This run uses the ASAP7 PDK with modified .lib files. The gates' delay, capacitance and power values were changed, so the results differ from those of the original ASAP7. The other PDK files (.lef, .gds, wire RC) are unchanged.

===== config.mk =====
export PLATFORM = asap7
export DESIGN_NAME = ripple_add_sequencer
export DESIGN_NICKNAME = d
export VERILOG_FILES = /design/src/rtl/adder_seq_pkg.sv /design/src/rtl/ripple_adder4.sv /design/src/rtl/ripple_add_sequencer.sv
export SDC_FILE = /design/constraint.sdc
export NUM_CORES = 1
export LEC_CHECK = 0
export ABC_AREA = 1
export BUFFER_PORTS_ARGS = -buffer_cell BUFx4_ASAP7_75t_R
export CORE_MARGIN = 0.75
export CORE_UTILIZATION = 45
export CORNER = TC
export CTS_BUF_LIST = BUFx2_ASAP7_75t_R BUFx4_ASAP7_75t_R BUFx8_ASAP7_75t_R
export DETAILED_ROUTE_END_ITERATION = 7
export PLACE_DENSITY = 0.76
export SYNTH_ARGS = -nofsm -noshare
export SYNTH_HDL_FRONTEND = slang
export SYNTH_SLANG_ARGS = --single-unit
export TC_NLDM_LIB_FILES = /design/modified/asap7sc7p5t_AO_RVT_TT_nldm_211120.lib /design/modified/asap7sc7p5t_INVBUF_RVT_TT_nldm_220122.lib /design/modified/asap7sc7p5t_OA_RVT_TT_nldm_211120.lib /design/modified/asap7sc7p5t_SIMPLE_RVT_TT_nldm_211120.lib /design/modified/asap7sc7p5t_SEQ_RVT_TT_nldm_220123.lib

===== constraint.sdc =====
# times in ps, capacitances in fF
create_clock -name clk -period 1100 [get_ports clk]
set_input_delay 220 -clock clk [delete_from_list [all_inputs] [get_ports clk]]
set_output_delay 220 -clock clk [all_outputs]
set_load 2 [all_outputs]

===== src/rtl/adder_seq_pkg.sv =====
// Shared types and constants for the ripple-add sequencer.
package adder_seq_pkg;

    localparam int unsigned SLICE_W = 4;

    typedef enum logic [1:0] {
        StIdle,
        StRun,
        StDone
    } addseq_state_e;

endpackage


===== src/rtl/ripple_adder4.sv =====
// 4-bit ripple-carry adder slice, shared by the sequencer across all nibbles.
module ripple_adder4
    import adder_seq_pkg::*;
(
    input  logic [SLICE_W-1:0] a,
    input  logic [SLICE_W-1:0] b,
    input  logic               cin,
    output logic [SLICE_W-1:0] sum,
    output logic               cout
);

    logic [SLICE_W:0] carry;

    always_comb begin
        carry    = '0;
        sum      = '0;
        carry[0] = cin;
        for (int i = 0; i < SLICE_W; i++) begin
            sum[i]       = a[i] ^ b[i] ^ carry[i];
            carry[i + 1] = (a[i] & b[i]) | (carry[i] & (a[i] ^ b[i]));
        end
        cout = carry[SLICE_W];
    end

endmodule


===== src/rtl/ripple_add_sequencer.sv =====
// Wide adder that time-shares one 4-bit ripple slice, one nibble per clock, LSB first.
// Define ADDSEQ_SUB_EN to add the sub port and A-B support.
module ripple_add_sequencer
    import adder_seq_pkg::*;
#(
    parameter int unsigned NIBBLES = 4
) (
    input  logic                   clk,
    input  logic                   rst,
    input  logic                   in_valid,
    output logic                   in_ready,
    input  logic [SLICE_W*NIBBLES-1:0] a,
    input  logic [SLICE_W*NIBBLES-1:0] b,
    input  logic                   cin,
`ifdef ADDSEQ_SUB_EN
    input  logic                   sub,
`endif
    output logic                   out_valid,
    input  logic                   out_ready,
    output logic [SLICE_W*NIBBLES-1:0] sum,
    output logic                   cout
);

    localparam int unsigned W    = SLICE_W * NIBBLES;
    localparam int unsigned IdxW = (NIBBLES > 1) ? $clog2(NIBBLES) : 1;
    localparam logic [IdxW-1:0] LastIdx = IdxW'(NIBBLES - 1);

    addseq_state_e   state_q, state_d;
    logic [W-1:0]    a_q, a_d;
    logic [W-1:0]    b_q, b_d;
    logic [W-1:0]    sum_q, sum_d;
    logic [IdxW-1:0] idx_q, idx_d;
    logic            carry_q, carry_d;
    logic            cout_q, cout_d;
`ifdef ADDSEQ_SUB_EN
    logic            sub_q, sub_d;
`endif

    logic [SLICE_W-1:0] a_slice, b_slice, b_op, s_slice;
    logic               c_slice;

    // Slice operands come only from the captured registers.
    always_comb begin
        a_slice = '0;
        b_slice = '0;
        for (int i = 0; i < NIBBLES; i++) begin
            if (idx_q == IdxW'(i)) begin
                a_slice = a_q[i*SLICE_W +: SLICE_W];
                b_slice = b_q[i*SLICE_W +: SLICE_W];
            end
        end
`ifdef ADDSEQ_SUB_EN
        b_op = b_slice ^ {SLICE_W{sub_q}};
`else
        b_op = b_slice;
`endif
    end

    ripple_adder4 u_slice (
        .a    (a_slice),
        .b    (b_op),
        .cin  (carry_q),
        .sum  (s_slice),
        .cout (c_slice)
    );

    always_comb begin
        state_d = state_q;
        a_d     = a_q;
        b_d     = b_q;
        sum_d   = sum_q;
        idx_d   = idx_q;
        carry_d = carry_q;
        cout_d  = cout_q;
`ifdef ADDSEQ_SUB_EN
        sub_d   = sub_q;
`endif
        unique case (state_q)
            StIdle: begin
                if (in_valid) begin
                    a_d     = a;
                    b_d     = b;
                    sum_d   = '0;
                    cout_d  = 1'b0;
                    idx_d   = '0;
`ifdef ADDSEQ_SUB_EN
                    sub_d   = sub;
                    // Two's-complement subtract: invert b and inject +1 as carry-in.
                    carry_d = sub ? 1'b1 : cin;
`else
                    carry_d = cin;
`endif
                    state_d = StRun;
                end
            end
            StRun: begin
                for (int i = 0; i < NIBBLES; i++) begin
                    if (idx_q == IdxW'(i)) begin
                        sum_d[i*SLICE_W +: SLICE_W] = s_slice;
                    end
                end
                carry_d = c_slice;
                if (idx_q == LastIdx) begin
                    cout_d  = c_slice;
                    state_d = StDone;
                end else begin
                    idx_d = idx_q + 1'b1;
                end
            end
            StDone: begin
                if (out_ready) begin
                    state_d = StIdle;
                end
            end
            default: state_d = StIdle;
        endcase
    end

    always_ff @(posedge clk) begin
        if (rst) begin
            state_q <= StIdle;
            a_q     <= '0;
            b_q     <= '0;
            sum_q   <= '0;
            idx_q   <= '0;
            carry_q <= 1'b0;
            cout_q  <= 1'b0;
`ifdef ADDSEQ_SUB_EN
            sub_q   <= 1'b0;
`endif
        end else begin
            state_q <= state_d;
            a_q     <= a_d;
            b_q     <= b_d;
            sum_q   <= sum_d;
            idx_q   <= idx_d;
            carry_q <= carry_d;
            cout_q  <= cout_d;
`ifdef ADDSEQ_SUB_EN
            sub_q   <= sub_d;
`endif
        end
    end

    assign in_ready  = (state_q == StIdle);
    assign out_valid = (state_q == StDone);
    assign sum       = sum_q;
    assign cout      = cout_q;

endmodule


===== asap7_excerpts/config.mk =====
# Some lines of asap7/config.mk
# The design's config.mk overrides what is set with ?=.
export DONT_USE_CELLS          = *x1p*_ASAP7* *xp*_ASAP7*
export DONT_USE_CELLS          += SDF* ICG*
export IO_PLACER_H             ?= M4
export IO_PLACER_V             ?= M5
export MIN_ROUTING_LAYER       ?= M2
export MIN_CLK_ROUTING_LAYER   ?= M4
export MAX_ROUTING_LAYER       ?= M7

===== asap7_excerpts/tech.lef =====
# Some lines of asap7/lef/asap7_tech_1x_201209.lef
LAYER M2
  TYPE ROUTING ;
  DIRECTION HORIZONTAL ;
  WIDTH 0.018 ;
  PITCH 0.045 0.036 ;
END M2
LAYER M3
  TYPE ROUTING ;
  DIRECTION VERTICAL ;
  PITCH 0.036 ;
  WIDTH 0.018 ;
END M3
LAYER M4
  TYPE ROUTING ;
  DIRECTION HORIZONTAL ;
  PITCH 0.048 ;
  WIDTH 0.024 ;
END M4
LAYER M5
  TYPE ROUTING ;
  DIRECTION VERTICAL ;
  PITCH 0.048 ;
  WIDTH 0.024 ;
END M5
LAYER M6
  TYPE ROUTING ;
  DIRECTION HORIZONTAL ;
  PITCH 0.064 ;
  WIDTH 0.032 ;
END M6
LAYER M7
  TYPE ROUTING ;
  DIRECTION VERTICAL ;
  PITCH 0.064 ;
  WIDTH 0.032 ;
  TYPE ROUTING ;
  DIRECTION VERTICAL ;
END M7
# Some lines of asap7/lef/asap7sc7p5t_28_R_1x_220121a.lef
SITE asap7sc7p5t
  CLASS CORE ;
  SIZE 0.054 BY 0.270 ;
END asap7sc7p5t

===== asap7_excerpts/setRC.tcl =====
# Some lines of asap7/setRC.tcl
# kohm/um and fF/um, for estimates until the routed wires are extracted.
set_layer_rc -layer M2 -resistance 4.62311E-02 -capacitance 1.84542E-01
set_layer_rc -layer M3 -resistance 3.63251E-02 -capacitance 1.53955E-01
set_layer_rc -layer M4 -resistance 2.03083E-02 -capacitance 1.89434E-01
set_layer_rc -layer M5 -resistance 1.93005E-02 -capacitance 1.71593E-01
set_layer_rc -layer M6 -resistance 1.18619E-02 -capacitance 1.76146E-01
set_layer_rc -layer M7 -resistance 1.25311E-02 -capacitance 1.47030E-01
set_wire_rc -signal -resistance 3.23151E-02 -capacitance 1.73323E-01
set_wire_rc -clock -resistance 5.13971E-02 -capacitance 1.44549E-01

===== asap7_excerpts/modified/cells.lib =====
/* modified .lib (not the original values) */
/* An excerpt, not the whole library; the values are the modified ones that the flow read. Cells:
   for some kinds of gate, the type with the most total area after synthesis of the first run. It
   also covers part of the worst setup path after layout of the first run. Delay tables are given
   for some arcs of that path, cut to the rows and columns near its slews and loads. Of an arc's
   conditions, only those that set its delay on the path are kept. Further tables are examples, with
   their first few index points only. Units and nominal conditions, the same in each file, are given
   once. Everything else is left out. */
/* /design/modified/asap7sc7p5t_AO_RVT_TT_nldm_211120.lib (modified) */
library (asap7sc7p5t_AO_RVT_TT_nldm_211120) {
  delay_model : table_lookup;
  capacitive_load_unit (1,ff);
  leakage_power_unit : "1pW";
  time_unit : "1ps";
  voltage_unit : "1V";
  nom_voltage : 0.7;
  lu_table_template (delay_template_7x7_x1) {
    variable_1 : input_net_transition;
    variable_2 : total_output_net_capacitance;
  }
  power_lut_template (power_template_7x7_x1) {
    variable_1 : input_transition_time;
    variable_2 : total_output_net_capacitance;
  }
  cell (AOI21x1_ASAP7_75t_R) {
    area : 0.11664;
    leakage_power () {
      value : 252.648;
    }
    pin (Y) {
      direction : output;
      function : "(!A1 * !B) + (!A2 * !B)";
      timing () {
        related_pin : "A2";
        timing_sense : negative_unate;
        timing_type : combinational;
        cell_rise (delay_template_7x7_x1) {
          index_1 ("20, 40");
          index_2 ("0.36, 0.72, 1.44");
          values ( \
            "13.8407, 15.6691, 19.0584", \
            "17.3985, 19.6208, 23.7053" \
          );
        }
      }
      internal_power () {
        related_pin : "B";
        when : "(!A1 * !A2)";
        rise_power (power_template_7x7_x1) {
          index_1 ("5, 10");
          index_2 ("0.36, 0.72, 1.44");
          values ( \
            "0.276486, 0.280788, 0.286038", \
            "0.270224, 0.275575, 0.280416" \
          );
        }
      }
    }
    pin (A1) {
      direction : input;
      capacitance : 1.40178;
      rise_capacitance : 1.38453;
      fall_capacitance : 1.40178;
    }
    pin (A2) {
      direction : input;
      capacitance : 1.21374;
      rise_capacitance : 1.21374;
      fall_capacitance : 1.21271;
    }
    pin (B) {
      direction : input;
      capacitance : 1.42931;
      rise_capacitance : 1.42931;
      fall_capacitance : 1.42682;
    }
  }
}
/* /design/modified/asap7sc7p5t_INVBUF_RVT_TT_nldm_220122.lib (modified) */
library (asap7sc7p5t_INVBUF_RVT_TT_nldm_211120) {
  lu_table_template (delay_template_7x7_x1) {
    variable_1 : input_net_transition;
    variable_2 : total_output_net_capacitance;
  }
  cell (BUFx3_ASAP7_75t_R) {
    area : 0.08748;
    leakage_power () {
      value : 396.994;
    }
    pin (Y) {
      direction : output;
      function : "A";
      timing () {
        related_pin : "A";
        timing_sense : positive_unate;
        timing_type : combinational;
        cell_rise (delay_template_7x7_x1) {
          index_1 ("5, 10, 20");
          index_2 ("1.44, 2.88, 5.76");
          values ( \
            "24.8442, 28.7437, 35.5822", \
            "27.715, 31.595, 38.4293", \
            "33.0469, 36.8884, 43.6768" \
          );
        }
      }
    }
    pin (A) {
      direction : input;
      capacitance : 0.692549;
      rise_capacitance : 0.692549;
      fall_capacitance : 0.692523;
    }
  }
  cell (INVx1_ASAP7_75t_R) {
    area : 0.04374;
    leakage_power () {
      value : 69.0644;
    }
    pin (Y) {
      direction : output;
      function : "!A";
      timing () {
        related_pin : "A";
        timing_sense : negative_unate;
        timing_type : combinational;
        cell_fall (delay_template_7x7_x1) {
          index_1 ("80, 160");
          index_2 ("5.76, 11.52");
          values ( \
            "54.6853, 78.922", \
            "73.9248, 106.87" \
          );
        }
      }
    }
    pin (A) {
      direction : input;
      capacitance : 0.849301;
      rise_capacitance : 0.849301;
      fall_capacitance : 0.848916;
    }
  }
}
/* /design/modified/asap7sc7p5t_OA_RVT_TT_nldm_211120.lib (modified) */
library (asap7sc7p5t_OA_RVT_TT_nldm_211120) {
  lu_table_template (delay_template_7x7_x1) {
    variable_1 : input_net_transition;
    variable_2 : total_output_net_capacitance;
  }
  cell (OA21x2_ASAP7_75t_R) {
    area : 0.10206;
    leakage_power () {
      value : 337.862;
    }
    pin (Y) {
      direction : output;
      function : "(A1 * B) + (A2 * B)";
    }
    pin (A1) {
      direction : input;
      capacitance : 0.493669;
      rise_capacitance : 0.486959;
      fall_capacitance : 0.493669;
    }
    pin (A2) {
      direction : input;
      capacitance : 0.520553;
      rise_capacitance : 0.519692;
      fall_capacitance : 0.520553;
    }
    pin (B) {
      direction : input;
      capacitance : 0.509662;
      rise_capacitance : 0.509662;
      fall_capacitance : 0.502949;
    }
  }
  cell (OAI22x1_ASAP7_75t_R) {
    area : 0.1458;
    pin (Y) {
      direction : output;
      function : "(!A1 * !A2) + (!B1 * !B2)";
      timing () {
        related_pin : "A1";
        timing_sense : negative_unate;
        timing_type : combinational;
        when : "(!A2 * B1 * !B2)";
        cell_fall (delay_template_7x7_x1) {
          index_1 ("40, 80, 160");
          index_2 ("0.72, 1.44, 2.88");
          values ( \
            "24.5963, 28.7737, 36.0535", \
            "32.0983, 37.6761, 47.5568", \
            "41.6949, 49.3234, 62.171" \
          );
        }
      }
    }
    pin (A1) {
      direction : input;
      capacitance : 0.95254;
      rise_capacitance : 0.938256;
      fall_capacitance : 0.95254;
    }
    pin (A2) {
      direction : input;
      capacitance : 1.0753;
      rise_capacitance : 1.0753;
      fall_capacitance : 1.0736;
    }
    pin (B1) {
      direction : input;
      capacitance : 0.871086;
      rise_capacitance : 0.869591;
      fall_capacitance : 0.871086;
    }
    pin (B2) {
      direction : input;
      capacitance : 0.998393;
      rise_capacitance : 0.998393;
      fall_capacitance : 0.984607;
    }
  }
}
/* /design/modified/asap7sc7p5t_SIMPLE_RVT_TT_nldm_211120.lib (modified) */
library (asap7sc7p5t_SIMPLE_RVT_TT_nldm_211120) {
  lu_table_template (delay_template_7x7_x1) {
    variable_1 : input_net_transition;
    variable_2 : total_output_net_capacitance;
  }
  power_lut_template (power_template_7x7_x1) {
    variable_1 : input_transition_time;
    variable_2 : total_output_net_capacitance;
  }
  cell (FAx1_ASAP7_75t_R) {
    area : 0.20412;
    leakage_power () {
      value : 481.669;
    }
    pin (CON) {
      direction : output;
      function : "(!A * !B) + (!A * !CI) + (!B * !CI)";
    }
    pin (SN) {
      direction : output;
      function : "(A * B * !CI) + (A * !B * CI) + (!A * B * CI) + (!A * !B * !CI)";
      timing () {
        related_pin : "CON";
        timing_sense : negative_unate;
        timing_type : combinational_fall;
        when : "(A * B * !CI)";
        cell_fall (delay_template_7x7_x1) {
          index_1 ("20, 40, 80");
          index_2 ("0.72, 1.44, 2.88");
          values ( \
            "16.6761, 20.9486, 28.5774", \
            "21.7611, 27.5778, 36.905", \
            "28.3473, 36.3525, 48.8535" \
          );
        }
      }
    }
    pin (A) {
      direction : input;
      capacitance : 2.48467;
      rise_capacitance : 2.47967;
      fall_capacitance : 2.48467;
    }
    pin (B) {
      direction : input;
      capacitance : 2.71553;
      rise_capacitance : 2.71437;
      fall_capacitance : 2.71553;
    }
    pin (CI) {
      direction : input;
      capacitance : 2.03247;
      rise_capacitance : 2.02953;
      fall_capacitance : 2.03247;
    }
  }
  cell (NAND2x1_ASAP7_75t_R) {
    area : 0.08748;
    leakage_power () {
      value : 125.905;
    }
    pin (Y) {
      direction : output;
      function : "(!A) + (!B)";
      timing () {
        related_pin : "B";
        timing_sense : negative_unate;
        timing_type : combinational;
        cell_rise (delay_template_7x7_x1) {
          index_1 ("40, 80, 160");
          index_2 ("2.88, 5.76");
          values ( \
            "28.3919, 39.7254", \
            "38.6517, 53.0884", \
            "53.2213, 73.2634" \
          );
        }
      }
      internal_power () {
        related_pin : "B";
        rise_power (power_template_7x7_x1) {
          index_1 ("5, 10, 20");
          index_2 ("0.72, 1.44");
          values ( \
            "0.143482, 0.14919", \
            "0.137838, 0.142309", \
            "0.132254, 0.135656" \
          );
        }
      }
    }
    pin (A) {
      direction : input;
      capacitance : 1.0892;
      rise_capacitance : 1.0892;
      fall_capacitance : 1.04937;
    }
    pin (B) {
      direction : input;
      capacitance : 1.08936;
      rise_capacitance : 1.08773;
      fall_capacitance : 1.08936;
    }
  }
  cell (NOR2x1_ASAP7_75t_R) {
    area : 0.08748;
    leakage_power () {
      value : 138.686;
    }
    pin (Y) {
      direction : output;
      function : "(!A * !B)";
      timing () {
        related_pin : "A";
        timing_sense : negative_unate;
        timing_type : combinational;
        cell_rise (delay_template_7x7_x1) {
          index_1 ("5, 10, 20");
          index_2 ("0.72, 1.44, 2.88");
          values ( \
            "14.529, 18.9211, 27.5735", \
            "16.8828, 21.3095, 30.007", \
            "20.62, 25.5458, 34.2899" \
          );
        }
      }
    }
    pin (A) {
      direction : input;
      capacitance : 1.11151;
      rise_capacitance : 1.06975;
      fall_capacitance : 1.11151;
    }
    pin (B) {
      direction : input;
      capacitance : 1.12907;
      rise_capacitance : 1.12907;
      fall_capacitance : 1.12633;
    }
  }
  cell (OR2x2_ASAP7_75t_R) {
    area : 0.08748;
    pin (Y) {
      direction : output;
      function : "(A) + (B)";
      timing () {
        related_pin : "B";
        timing_sense : positive_unate;
        timing_type : combinational;
        cell_fall (delay_template_7x7_x1) {
          index_1 ("20, 40, 80");
          index_2 ("1.44, 2.88");
          values ( \
            "40.7093, 45.8117", \
            "49.5665, 54.7454", \
            "62.066, 67.4761" \
          );
        }
      }
    }
    pin (A) {
      direction : input;
      capacitance : 0.60806;
      rise_capacitance : 0.59455;
      fall_capacitance : 0.60806;
    }
    pin (B) {
      direction : input;
      capacitance : 0.624917;
      rise_capacitance : 0.624917;
      fall_capacitance : 0.623471;
    }
  }
  cell (OR3x1_ASAP7_75t_R) {
    area : 0.08748;
    leakage_power () {
      value : 133.362;
    }
    pin (Y) {
      direction : output;
      function : "(A) + (B) + (C)";
    }
    pin (A) {
      direction : input;
      capacitance : 0.709811;
      rise_capacitance : 0.709811;
      fall_capacitance : 0.707294;
    }
    pin (B) {
      direction : input;
      capacitance : 0.663674;
      rise_capacitance : 0.650092;
      fall_capacitance : 0.663674;
    }
    pin (C) {
      direction : input;
      capacitance : 0.664018;
      rise_capacitance : 0.649168;
      fall_capacitance : 0.664018;
    }
  }
}
/* /design/modified/asap7sc7p5t_SEQ_RVT_TT_nldm_220123.lib (modified) */
library (asap7sc7p5t_SEQ_RVT_TT_nldm_220123) {
  lu_table_template (delay_template_7x7) {
    variable_1 : input_net_transition;
    variable_2 : total_output_net_capacitance;
  }
  power_lut_template (passive_power_template_7x1) {
    variable_1 : input_transition_time;
  }
  cell (DFFHQNx1_ASAP7_75t_R) {
    area : 0.2916;
    leakage_power () {
      value : 287.171;
    }
    pin (QN) {
      direction : output;
      function : "IQN";
      timing () {
        related_pin : "CLK";
        timing_sense : non_unate;
        timing_type : rising_edge;
        cell_rise (delay_template_7x7) {
          index_1 ("20, 40, 80");
          index_2 ("5.76, 11.52, 23.04");
          values ( \
            "88.9126, 115.856, 167.899", \
            "95.0736, 122.032, 174.057", \
            "103.552, 130.505, 182.533" \
          );
        }
      }
    }
    pin (CLK) {
      direction : input;
      capacitance : 0.512715;
      rise_capacitance : 0.512424;
      fall_capacitance : 0.512715;
      internal_power () {
        when : "(!D * !QN)";
        fall_power (passive_power_template_7x1) {
          index_1 ("5, 10, 20");
          values ( \
            "0.390209, 0.387875, 0.383864" \
          );
        }
      }
    }
    pin (D) {
      direction : input;
      capacitance : 0.603528;
      rise_capacitance : 0.603528;
      fall_capacitance : 0.600162;
    }
    ff (IQN,IQNN) {
      clocked_on : "CLK";
      next_state : "!D";
    }
  }
}

# results with the modified .lib
; The excerpt's cells in the synthesized netlist of the first run
[synth_cells_by_type]
columns = lib_cell, count, total_area_um2
row1 = DFFHQNx1, 54, 15.746
row2 = AOI21x1, 51, 5.949
row3 = NAND2x1, 45, 3.937
row4 = OA21x2, 31, 3.164
row5 = INVx1, 35, 1.531
row6 = FAx1, 4, 0.816
row7 = OAI22x1, 5, 0.729
row8 = BUFx3, 8, 0.700
row9 = OR3x1, 7, 0.612
row10 = NOR2x1, 6, 0.525
row11 = OR2x2, 3, 0.262
row12 = types not in the excerpt (10), 55, 7.217
row13 = all cells, 304, 41.188

; Worst setup path after layout of the first run, arc by arc
; With extracted wires. A load is pins plus wire; the timer also models wire resistance, so a delay can differ from the table's value at that load.
[layout_launch]
kind = flip-flop to flip-flop
launch_clock_arrival_ps = 100.7
[layout_arcs]
columns = lib_cell, pins, edges, input_wire_delay_ps, input_transition_ps, output_load_fF, cell_delay_ps
row1 = DFFHQNx1, CLK->QN, rise->rise, 0.0, 79.0, 13.99, 140.3
row2 = INVx1, A->Y, rise->fall, 2.2, 155.4, 7.31, 81.4
row3 = NAND2x1, B->Y, fall->rise, 0.2, 99.5, 4.50, 50.9
row4 = OAI22x1, A1->Y, rise->fall, 0.4, 62.0, 0.73, 28.8
row5 = OR2x2, B->Y, fall->fall, 0.1, 31.0, 2.85, 50.5
row6 = FAx1, B->CON, fall->rise, 0.2, 24.5, 2.12, 45.0
row7 = FAx1, CI->CON, rise->fall, 0.1, 67.7, 0.89, 37.1
row8 = INVx1, A->Y, fall->rise, 0.1, 43.4, 2.53, 31.5
row9 = FAx1, A->CON, rise->fall, 0.2, 37.8, 2.27, 37.9
row10 = FAx1, CI->CON, fall->rise, 0.3, 58.4, 0.95, 42.7
row11 = FAx1, CON->SN, rise->fall, 0.0, 57.0, 0.95, 26.7
row12 = INVx1, A->Y, fall->rise, 0.1, 47.4, 1.10, 22.7
row13 = NAND2x1, A->Y, rise->fall, 0.0, 25.4, 0.91, 11.4
row14 = INVx1, A->Y, fall->rise, 0.1, 18.9, 4.89, 33.0
row15 = NAND2x1, A->Y, rise->fall, 0.3, 55.2, 1.28, 16.2
row16 = AOI21x1, A2->Y, fall->rise, 0.1, 23.0, 0.63, 15.8
[layout_path_end]
t_arrival_ps = 777.0
t_required_ps = 1181.9
path_slack_ps = 404.9

# results with the modified .lib
==> impl_metrics.ini, run 1 <==
[setup_path]
cp-end-kind = register
crit_arrival_ps = 777
start_kind = register
worstPathRequired_ps = 1182
criticalPathCategory = register to register
reg2reg_setup_slack_ps = 405
path_max_fanout = 15

[floorplan]
initial_core_util_pct = 45.6
io_pins = 56
dieWidth_um = 11.1
die_area_sq_um = 122
coreArea_sq_um = 90.3
dieHeight_um = 11.1
num_rows = 35

[finish]
area_growth_pct = 16.1
fin_nets = 391
final_common_cell = BUFx4
mostFrequentLayoutCells = BUFx4 (55), DFFHQNx1 (54), AOI21x1 (51)
drive_gt1_share_pct = 29.9
fin_area_sq_um = 47.8
n_antenna_cell = 0
fill_cells = 481

[place]
dp_hpwl_um = 508
placed_cell_area_sq_um = 47.1
finalWeightedCongestion = 0.534
portBuffers = 55

[sta]
finalHoldViolations = 0
slew_headroom_pct = 24.3
tightest_slew_ps = 242
skew_ps = 10.8
max_freq_mhz = 1440
drv_slew = 0
rsz0062_at_grt = no
setup_violations = 0
tns_ps = 0
min_period_over_period_pct = 63.2
whs_ps = 71.2
period_needed_ps = 695

[power]
leakage_nw = 65.9
switching_power_uw = 42.7
power_frac_seq_pct = 46.2
power_uw = 103
comb_power_share_pct = 29.4
p_int_uw = 59.9
switching_share_pct = 41.6
p_per_area_nw_per_um2 = 2150
ir_drop_v = 0.000717
clkPwrFrac_pct = 24.5

[detailed_routing]
drt_pass1_iterations = 3
drtIter0Drc = 93
dr_total_vias = 2542
vias_per_cell = 6.04
drc = 0
wl_m2_um = 275
postRouteAntennaNets = 0
dr_wl_m3_um = 315
dr_wl_m4_um = 40
totalWireLength_um = 644
wl_per_cell_um = 1.53

[global_routing]
grt_max_degree = 35
grt_pass1_wl_mm = 1.09
overflow = 0
grtUsageTotal_pct = 6.75
grt_pass1_vias = 2524

[yosys]
syn_area_per_cell_sq_um = 0.135
synth_area_sq_um = 41.2
yosysTopAreaCell = DFFHQNx1
syn_inst = 304
synth_top_area_share_pct = 38.2
synth_seq_area_share_pct = 38.2
synth_area_leaders = DFFHQNx1 (38%), AOI21x1 (14%), NAND2x1 (9.6%)
synthesis.nets = 345
synth.distinct_cells = 21
synth_seq_cells = 54
synth_warnings = 1

[clock_tree]
cts_tree = done
cts-buffers-inserted = 5
cts_hold_buf = 0
cts.clk_slew.worst_paths_ps = 84
clk_latency_ps = 103
cts_buffer_depth = 2
postCtsSetupRepairBufs = 0
ctsResizeCount = 0
root_buffer = BUFx2
clock_sinks = 54
ctsHtreeMaxLevel = 2

[hold_path]
min_path_type = register to register

[outcome]
outcome = completed

[job]
cap_violations = 0
-- metal layers --
metal / part of all wire (%) / vias to the layer above / track usage, %
M1: - / 1080 / -
M2: 43 / 1335 / 16.1
M3: 49 / 102 / 13.3
M4: 6.2 / 25 / 2.17
M5: 2.0 / 0 / 1.37
M6: 0 / 0 / 0
M7: 0 / - / 0
-- cell type report --
type,instances,area (sq um),area share (%)
clock buffers,6,0.539,1.13
clock inverters,2,0.131,0.274
inverters,38,1.71,3.57
multi-input cells,193,21.8,45.5
flip-flops and latches,54,15.7,32.9
well taps,70,2.04,4.27
repair buffers,58,5.88,12.3
-- worst paths after layout --
kind / start / endpoint / cells after the start
worst max-delay path: idx_q[0] / sum[15] / 14
worst min-delay path: a_q[12] / a_q[12] / 1
worst max register to register: idx_q[0] / sum[15] / 14
worst min register to register: a_q[12] / a_q[12] / 1
-- sequential cells by signal (all words and copies together) (netlist names) --
signal   count
sum         16
idx_q        2
cout         1
a_q         16
state_q      2
carry_q      1
b_q         16
-- power by group through the flow --
stage | sequential (mW) | combinational, mW | clock [mW]
final | 0.0474 | 0.0302 | 0.0251
after global routing | 0.0478 | 0.0318 | 0.0277
after detailed placement | 0.0491 | 0.0304 | 0
after global placement | 0.0491 | 0.0302 | 0
after floorplan | 0.0480 | 0.0262 | 0
after CTS | 0.0475 | 0.0304 | 0.0259
-- cells by family (layout without fill, tap and decap cells) --
family	after synthesis	after routing	share of synthesized area (%)
adder cells (fa/ha/maj)	4	4	1.98
AO/OA/AOI/OAI	104	104	28.6
flip-flops	54	54	38.2
AND/OR/NAND/NOR	85	85	22.2
buffers and inverters	57	104	8.92
-- critical path: stages (launching register included) --
cell and delay (ps):
DFFHQNx1 140, INVx1 81, NAND2x1 51, OAI22x1 29, OR2x2 50, FAx1 45, FAx1 37, INVx1 32
FAx1 38, FAx1 69, INVx1 23, NAND2x1 11, INVx1 33, NAND2x1 16, AOI21x1 16
-- stage by stage --
step | instances | utilization, % | setup WS [ps]
finish | 421 | 52.9 | 405
global route | 421 | 52.9 | 371
CTS | 421 | 52.9 | 403
detailed placement | 413 | 52.2 | 426
global placement | 413 | 52.2 | 445
floorplan | 304 | - | 492
-- cells in the mapped netlist --
master	n
DFFHQNx1	54
AOI21x1	51
NAND2x1	45
INVx1	35
OA21x2	31
NAND3x1	22
AO21x1	8
BUFx3	8
OR3x1	7
BUFx2	6
NOR2x1	6
OAI21x1	5
OAI22x1	5
FAx1	4
AOI211x1	3
BUFx4	3
INVx2	3
OR2x2	3
BUFx12f	2
NAND2x2	2
AOI22x1	1
Power figures use the tool's default switching activity.
==> run 2, diff against run 1 <==
--- a/config.mk
+++ b/config.mk
@@ -5,14 +5,14 @@
 export SDC_FILE = /design/constraint.sdc
 export NUM_CORES = 1
 export LEC_CHECK = 0
-export ABC_AREA = 1
+export ABC_AREA = 0
 export BUFFER_PORTS_ARGS = -buffer_cell BUFx4_ASAP7_75t_R
 export CORE_MARGIN = 0.75
 export CORE_UTILIZATION = 45
 export CORNER = TC
 export CTS_BUF_LIST = BUFx2_ASAP7_75t_R BUFx4_ASAP7_75t_R BUFx8_ASAP7_75t_R
 export DETAILED_ROUTE_END_ITERATION = 7
-export PLACE_DENSITY = 0.76
+export PLACE_DENSITY = 0.78
 export SYNTH_ARGS = -nofsm -noshare
 export SYNTH_HDL_FRONTEND = slang
 export SYNTH_SLANG_ARGS = --single-unit
==> constraint.sdc (replaced) <==
# times in ps, capacitances in fF
create_clock -name clk -period 600 [get_ports clk]
set_input_delay 120 -clock clk [delete_from_list [all_inputs] [get_ports clk]]
set_output_delay 120 -clock clk [all_outputs]
set_load 2 [all_outputs]
# results with the modified .lib
==> run 2 against run 1 <==
  * Sequential cell count unchanged
  * Critical endpoint unchanged
  * Clock skew increased by 2.1 ps
  * Clock-buffer cell count decreased by 1
  * First-iteration DRC count decreased by 22%
  * Sequential share of layout area increased by 1.4 points
  * Setup slack got worse by 400 ps
  * Sequential power increased by 78%
  * Via count increased by 6.6%
==> impl_metrics.ini, run 2 <==
[finish]
n_antenna_cell = 0
fin_nets = 396
fin_area_sq_um = 45.9
area_growth_pct = 11.2
drive_gt1_share_pct = 43.5
mostFrequentLayoutCells = BUFx4 (55), DFFHQNx1 (54), OA211x2 (43)
final_common_cell = BUFx4
final_util_pct = 50.8
fin_cells = 426

[place]
dp.cells = 408
placed_cell_area_sq_um = 44.4
dp_hpwl_um = 486
place_ws_ps = 10.7
portBuffers = 55
finalWeightedCongestion = 0.584

[global_routing]
grt_pass1_wl_mm = 1.13
grt_max_degree = 54
grt_pass1_vias = 2534
overflow = 0
grtUsageTotal_pct = 6.99

[floorplan]
initial_core_util_pct = 45.7
die_area_sq_um = 123
dieWidth_um = 11.1
num_rows = 35
dieHeight_um = 11.1
io_pins = 56
coreArea_sq_um = 90.3

[clock_tree]
cts.clk_slew.worst_paths_ps = 88
cts_tree = done
ctsHtreeMaxLevel = 2
clk_latency_ps = 106
cts_buffer_depth = 2
clock_sinks = 54
root_buffer = BUFx2
cts-buffers-inserted = 5

[detailed_routing]
wl_per_cell_um = 1.59
dr_total_vias = 2709
drc = 0
drt_pass1_iterations = 4
drtIter0Drc = 73
vias_per_cell = 6.36
postRouteAntennaNets = 0
totalWireLength_um = 677

[setup_path]
cp_top_family = adder cells
crit_arrival_ps = 685
path_cells = BUFx6f -> NAND2x1 -> OA211x2 -> AO21x1 -> FAx1 -> FAx1 -> INVx1 -> FAx1 -> FAx1 -> OR3x1 -> OA21x2 -> NOR2x1
worstPathRequired_ps = 685
slowest_delay_ps = 96
slowest_stage = DFFHQNx1
criticalPathCategory = register to register
start_kind = register
cp-end-kind = register
crit_path_frequent_cell = FAx1
path_buf_inv = 2
path_max_fanout = 6

[power]
power_uw = 182
leakage_nw = 68.3
ir_drop_v = 0.00105
p_per_area_nw_per_um2 = 3980

[sta]
setup_slack_ps = 0.891
rsz0062_at_grt = yes
finalHoldViolations = 0
tightest_slew_ps = 231
max_freq_mhz = 1670
tns_ps = 0
period_needed_ps = 599
whs_ps = 55.8
slew_headroom_pct = 27.8
min_period_over_period_pct = 99.9
skew_ps = 12.9
setup_violations = 0
drv_slew = 0

[yosys]
synth.distinct_cells = 26
ys_async_sr_fraction_pct = 0
synth_area_sq_um = 41.2
synth_warnings = 1
syn_inst = 335
synth_seq_cells = 54
synth_flop_cell = DFFHQNx1
synth_seq_area_share_pct = 38.2
yosysTopAreaCell = DFFHQNx1
synth_top_area_share_pct = 38.2
synth.most_common_cell = DFFHQNx1
synthesis.nets = 376
synth_common_cells = DFFHQNx1 (54), BUFx2 (44), OA211x2 (43)
synth_area_leaders = DFFHQNx1 (38%), OA211x2 (12%), BUFx2 (7.8%)
syn_area_per_cell_sq_um = 0.123

[outcome]
outcome = completed

[job]
cap_violations = 0

[hold_path]
min_path_type = input pin to register
-- run 2: where the power goes --
group	switching [mW]	internal, mW
sequential	0.00563	0.0787
combinational	0.0279	0.0245
clock	0.0378	0.00769
total	0.0714	0.111
-- run 2: timing repair --
| item | CTS | global route |
|---|---|---|
| setup endpoints to repair | 4 | 4 |
| gates cloned | 1 | 1 |
| endpoints found under the hold margin | 0 | 0 |
| hold buffers | 0 | 0 |
| resized for setup | 0 | 1 |
| pin swaps | 2 | 8 |
| setup buffers | 5 | 3 |
-- run 2: cell families (layout without fill, tap and decap cells) --
group	count (synthesis)	in the layout	share of synthesized area, %
flops	54	54	38.2
buf+inv	98	119	16.4
compound gates	86	86	22.9
fa+ha+maj	4	4	1.98
simple gates	93	93	20.6
-- run 2: worst paths after layout --
kind / from / slack [ps] / cells past startpoint / to
setup reg to reg: idx_q[0] / 0.9 / 12 / sum[15]
setup / recovery: idx_q[0] / 0.9 / 12 / sum[15]
hold reg to reg: sum[10] / 84 / 2 / sum[10]
hold / removal: out_ready / 56 / 3 / state_q[1]
-- run 2: routing by layer --
layer  vias up  GRT usage [%]  part of all wire (%)  routed length (um)
M7           -              0                     0                   0
M1        1108              -                     -                   -
M6           0              0                     0                   0
M4          24           2.30                   7.7                  52
M2        1454           16.6                    42                 284
M5           0           2.26                   3.0                  20
M3         123           13.1                    47                 320
-- run 2: tightest hold or removal path: stages --
cell	delay [ps]
BUFx4	32
OR3x1	28
AOI21x1	12
-- run 2: final cells by class --
| type | instances | area, sq um |
|---|---|---|
| clock buffers | 5 | 0.365 |
| clock inverters | 3 | 0.219 |
| fillers | 495 | 44.5 |
| inverters | 43 | 1.90 |
| multi-input cells | 183 | 18.7 |
| flip-flops and latches | 54 | 15.7 |
| well taps | 70 | 2.04 |
| repair buffers | 68 | 6.84 |
==> run 3, diff against run 2 <==
--- a/config.mk
+++ b/config.mk
@@ -12,7 +12,7 @@
 export CORNER = TC
 export CTS_BUF_LIST = BUFx2_ASAP7_75t_R BUFx4_ASAP7_75t_R BUFx8_ASAP7_75t_R
 export DETAILED_ROUTE_END_ITERATION = 7
-export PLACE_DENSITY = 0.78
+export PLACE_DENSITY_LB_ADDON = 0.15
 export SYNTH_ARGS = -nofsm -noshare
 export SYNTH_HDL_FRONTEND = slang
 export SYNTH_SLANG_ARGS = --single-unit
# results with the modified .lib
==> run 3 against run 2 <==
  * The flow now finishes with violations (negative setup slack)
  * Combinational power is 1% lower
  * Worst hold slack better by 2.7 ps
  * Setup slack worse by 6.0 ps
  * Sequential power hardly changed
  * Non-clock buffer count is 5 lower
  * Critical path type unchanged
  * Design area is 0.76% lower
  * Highest routed layer unchanged
  * Sequential share of layout area is 0.26 points higher
  * Global-route usage is 0.22 points higher
  * Largest cell class unchanged
  * Total power is 0.96% lower
  * Wire length is 4.1% higher
==> impl_metrics.ini, run 3 (synthesis results as in run 2) <==
[outcome]
outcome = complete, but fails checks
violations = negative setup slack

[detailed_routing]
drc = 0
dr_total_vias = 2622
wl_m2_um = 289
drt_pass1_iterations = 4
wl_per_cell_um = 1.67
totalWireLength_um = 705
top_layer = M5
vias_per_cell = 6.23
postRouteAntennaNets = 0
drtIter0Drc = 66
dr_wl_m4_um = 57
dr_wl_m3_um = 341

[finish]
area_growth_pct = 10.3
drive_gt1_share_pct = 42.7
final_common_cell = BUFx4
fill_cells = 522
fin_nets = 391
n_antenna_cell = 0
mostFrequentLayoutCells = BUFx4 (55), DFFHQNx1 (54), OA211x2 (43)
fin_area_sq_um = 45.5

[place]
finalWeightedCongestion = 0.562
place_ws_ps = 20.9
dp_hpwl_um = 506
placed_cell_area_sq_um = 44.6
portBuffers = 55

[global_routing]
grt_max_degree = 54
grtUsageTotal_pct = 7.21
grt_pass1_vias = 2469
grt_pass1_wl_mm = 1.15
overflow = 0

[setup_path]
crit_path_frequent_cell = FAx1
cp_top_family = adder cells
crit_arrival_ps = 691
criticalPathCategory = register to register
path_max_fanout = 15
slowest_delay_ps = 99
worstPathRequired_ps = 686
start_kind = register
slowest_stage = DFFHQNx1
cp-end-kind = register
path_buf_inv = 2
path_cells = BUFx4f -> AND2x2 -> AO21x1 -> OA21x2 -> FAx1 -> INVx1 -> FAx1 -> FAx1 -> OR3x1 -> OA21x2 -> NOR2x1

[floorplan]
coreArea_sq_um = 90.3
dieWidth_um = 11.1
die_area_sq_um = 123
initial_core_util_pct = 45.7
dieHeight_um = 11.1
num_rows = 35
io_pins = 56

[sta]
skew_ps = 12.2
setup_violations = 1
drv_slew = 0
slew_headroom_pct = 26.1
rsz0062_at_grt = yes
tightest_slew_ps = 237
max_freq_mhz = 1650
finalHoldViolations = 0
min_period_over_period_pct = 101
setup_slack_ps = -5.10
period_needed_ps = 605

[hold_path]
min_path_type = input pin to register

[clock_tree]
cts_hold_buf = 0
clk_latency_ps = 105
clock_sinks = 54
cts-buffers-inserted = 5
cts.clk_slew.worst_paths_ps = 85
cts_buffer_depth = 2
cts_tree = done
ctsHtreeMaxLevel = 2
root_buffer = BUFx2

[power]
ir_drop_v = 0.00150
leakage_nw = 67.5
p_per_area_nw_per_um2 = 3970

[job]
cap_violations = 0
## run 3: cell count changes in the layout (fill, tap and decap cells not counted), sizes merged
cell,change
BUF,-5
## run 3: per-layer routing
| layer | vias to the layer above | GRT usage, % |
|---|---|---|
| M5 | 0 | 1.88 |
| M2 | 1376 | 17.0 |
| M7 | - | 0 |
| M3 | 120 | 13.8 |
| M6 | 0 | 0 |
| M4 | 28 | 2.60 |
| M1 | 1098 | - |
## run 3: timing repair
item,in CTS,in global routing
setup buffers,0,1
setup endpoints to repair,0,4
resized for setup,0,5
## run 3: layout make-up
| type | instances | area [sq um] | area share, % |
|---|---|---|---|
| clock buffer | 5 | 0.365 | 0.801 |
| clock inverter | 3 | 0.190 | 0.417 |
| inverter | 43 | 1.90 | 4.17 |
| multi-input combinational | 183 | 18.7 | 41.2 |
| sequential | 54 | 15.7 | 34.6 |
| tap | 70 | 2.04 | 4.49 |
| timing repair buffer | 63 | 6.52 | 14.3 |
## run 3: final timing paths
kind	startpoint	endpoint	slack [ps]	depth (start not counted)
worst max-delay path	idx_q[0]	sum[15]	-5	11
worst min-delay path	out_ready	state_q[1]	59	3
worst max register to register	idx_q[0]	sum[15]	-5	11
worst min register to register	sum[2]	sum[2]	84	2
## run 3: report_power, final
group	internal [mW]	switching (mW)	leakage [nW]	total [mW]
clock network	0.00728	0.0370	0.903	0.0443
registers	0.0787	0.00566	15.1	0.0843
logic	0.0240	0.0279	51.5	0.0519
total	0.110	0.0706	67.5	0.181
## run 3: worst min-delay path, delay by kind of cell
family | cells | cell delay [ps]
buf+inv | 1 | 32
compound gates | 1 | 12
simple gates | 1 | 28
## run 3: metrics by stage
stage	hold slack, ps	power (mW)	std cells	utilization, %	setup TNS (ps)
6_report	58.5	0.181	421	50.4	-5.10
2_1_floorplan	82.9	0.133	335	-	0
5_1_grt	50.1	0.188	421	50.4	-58.7
3_5_place_dp	84.7	0.139	410	49.4	0
4_1_cts	56.4	0.181	418	50.0	0
3_3_place_gp	84.8	0.138	410	49.4	0
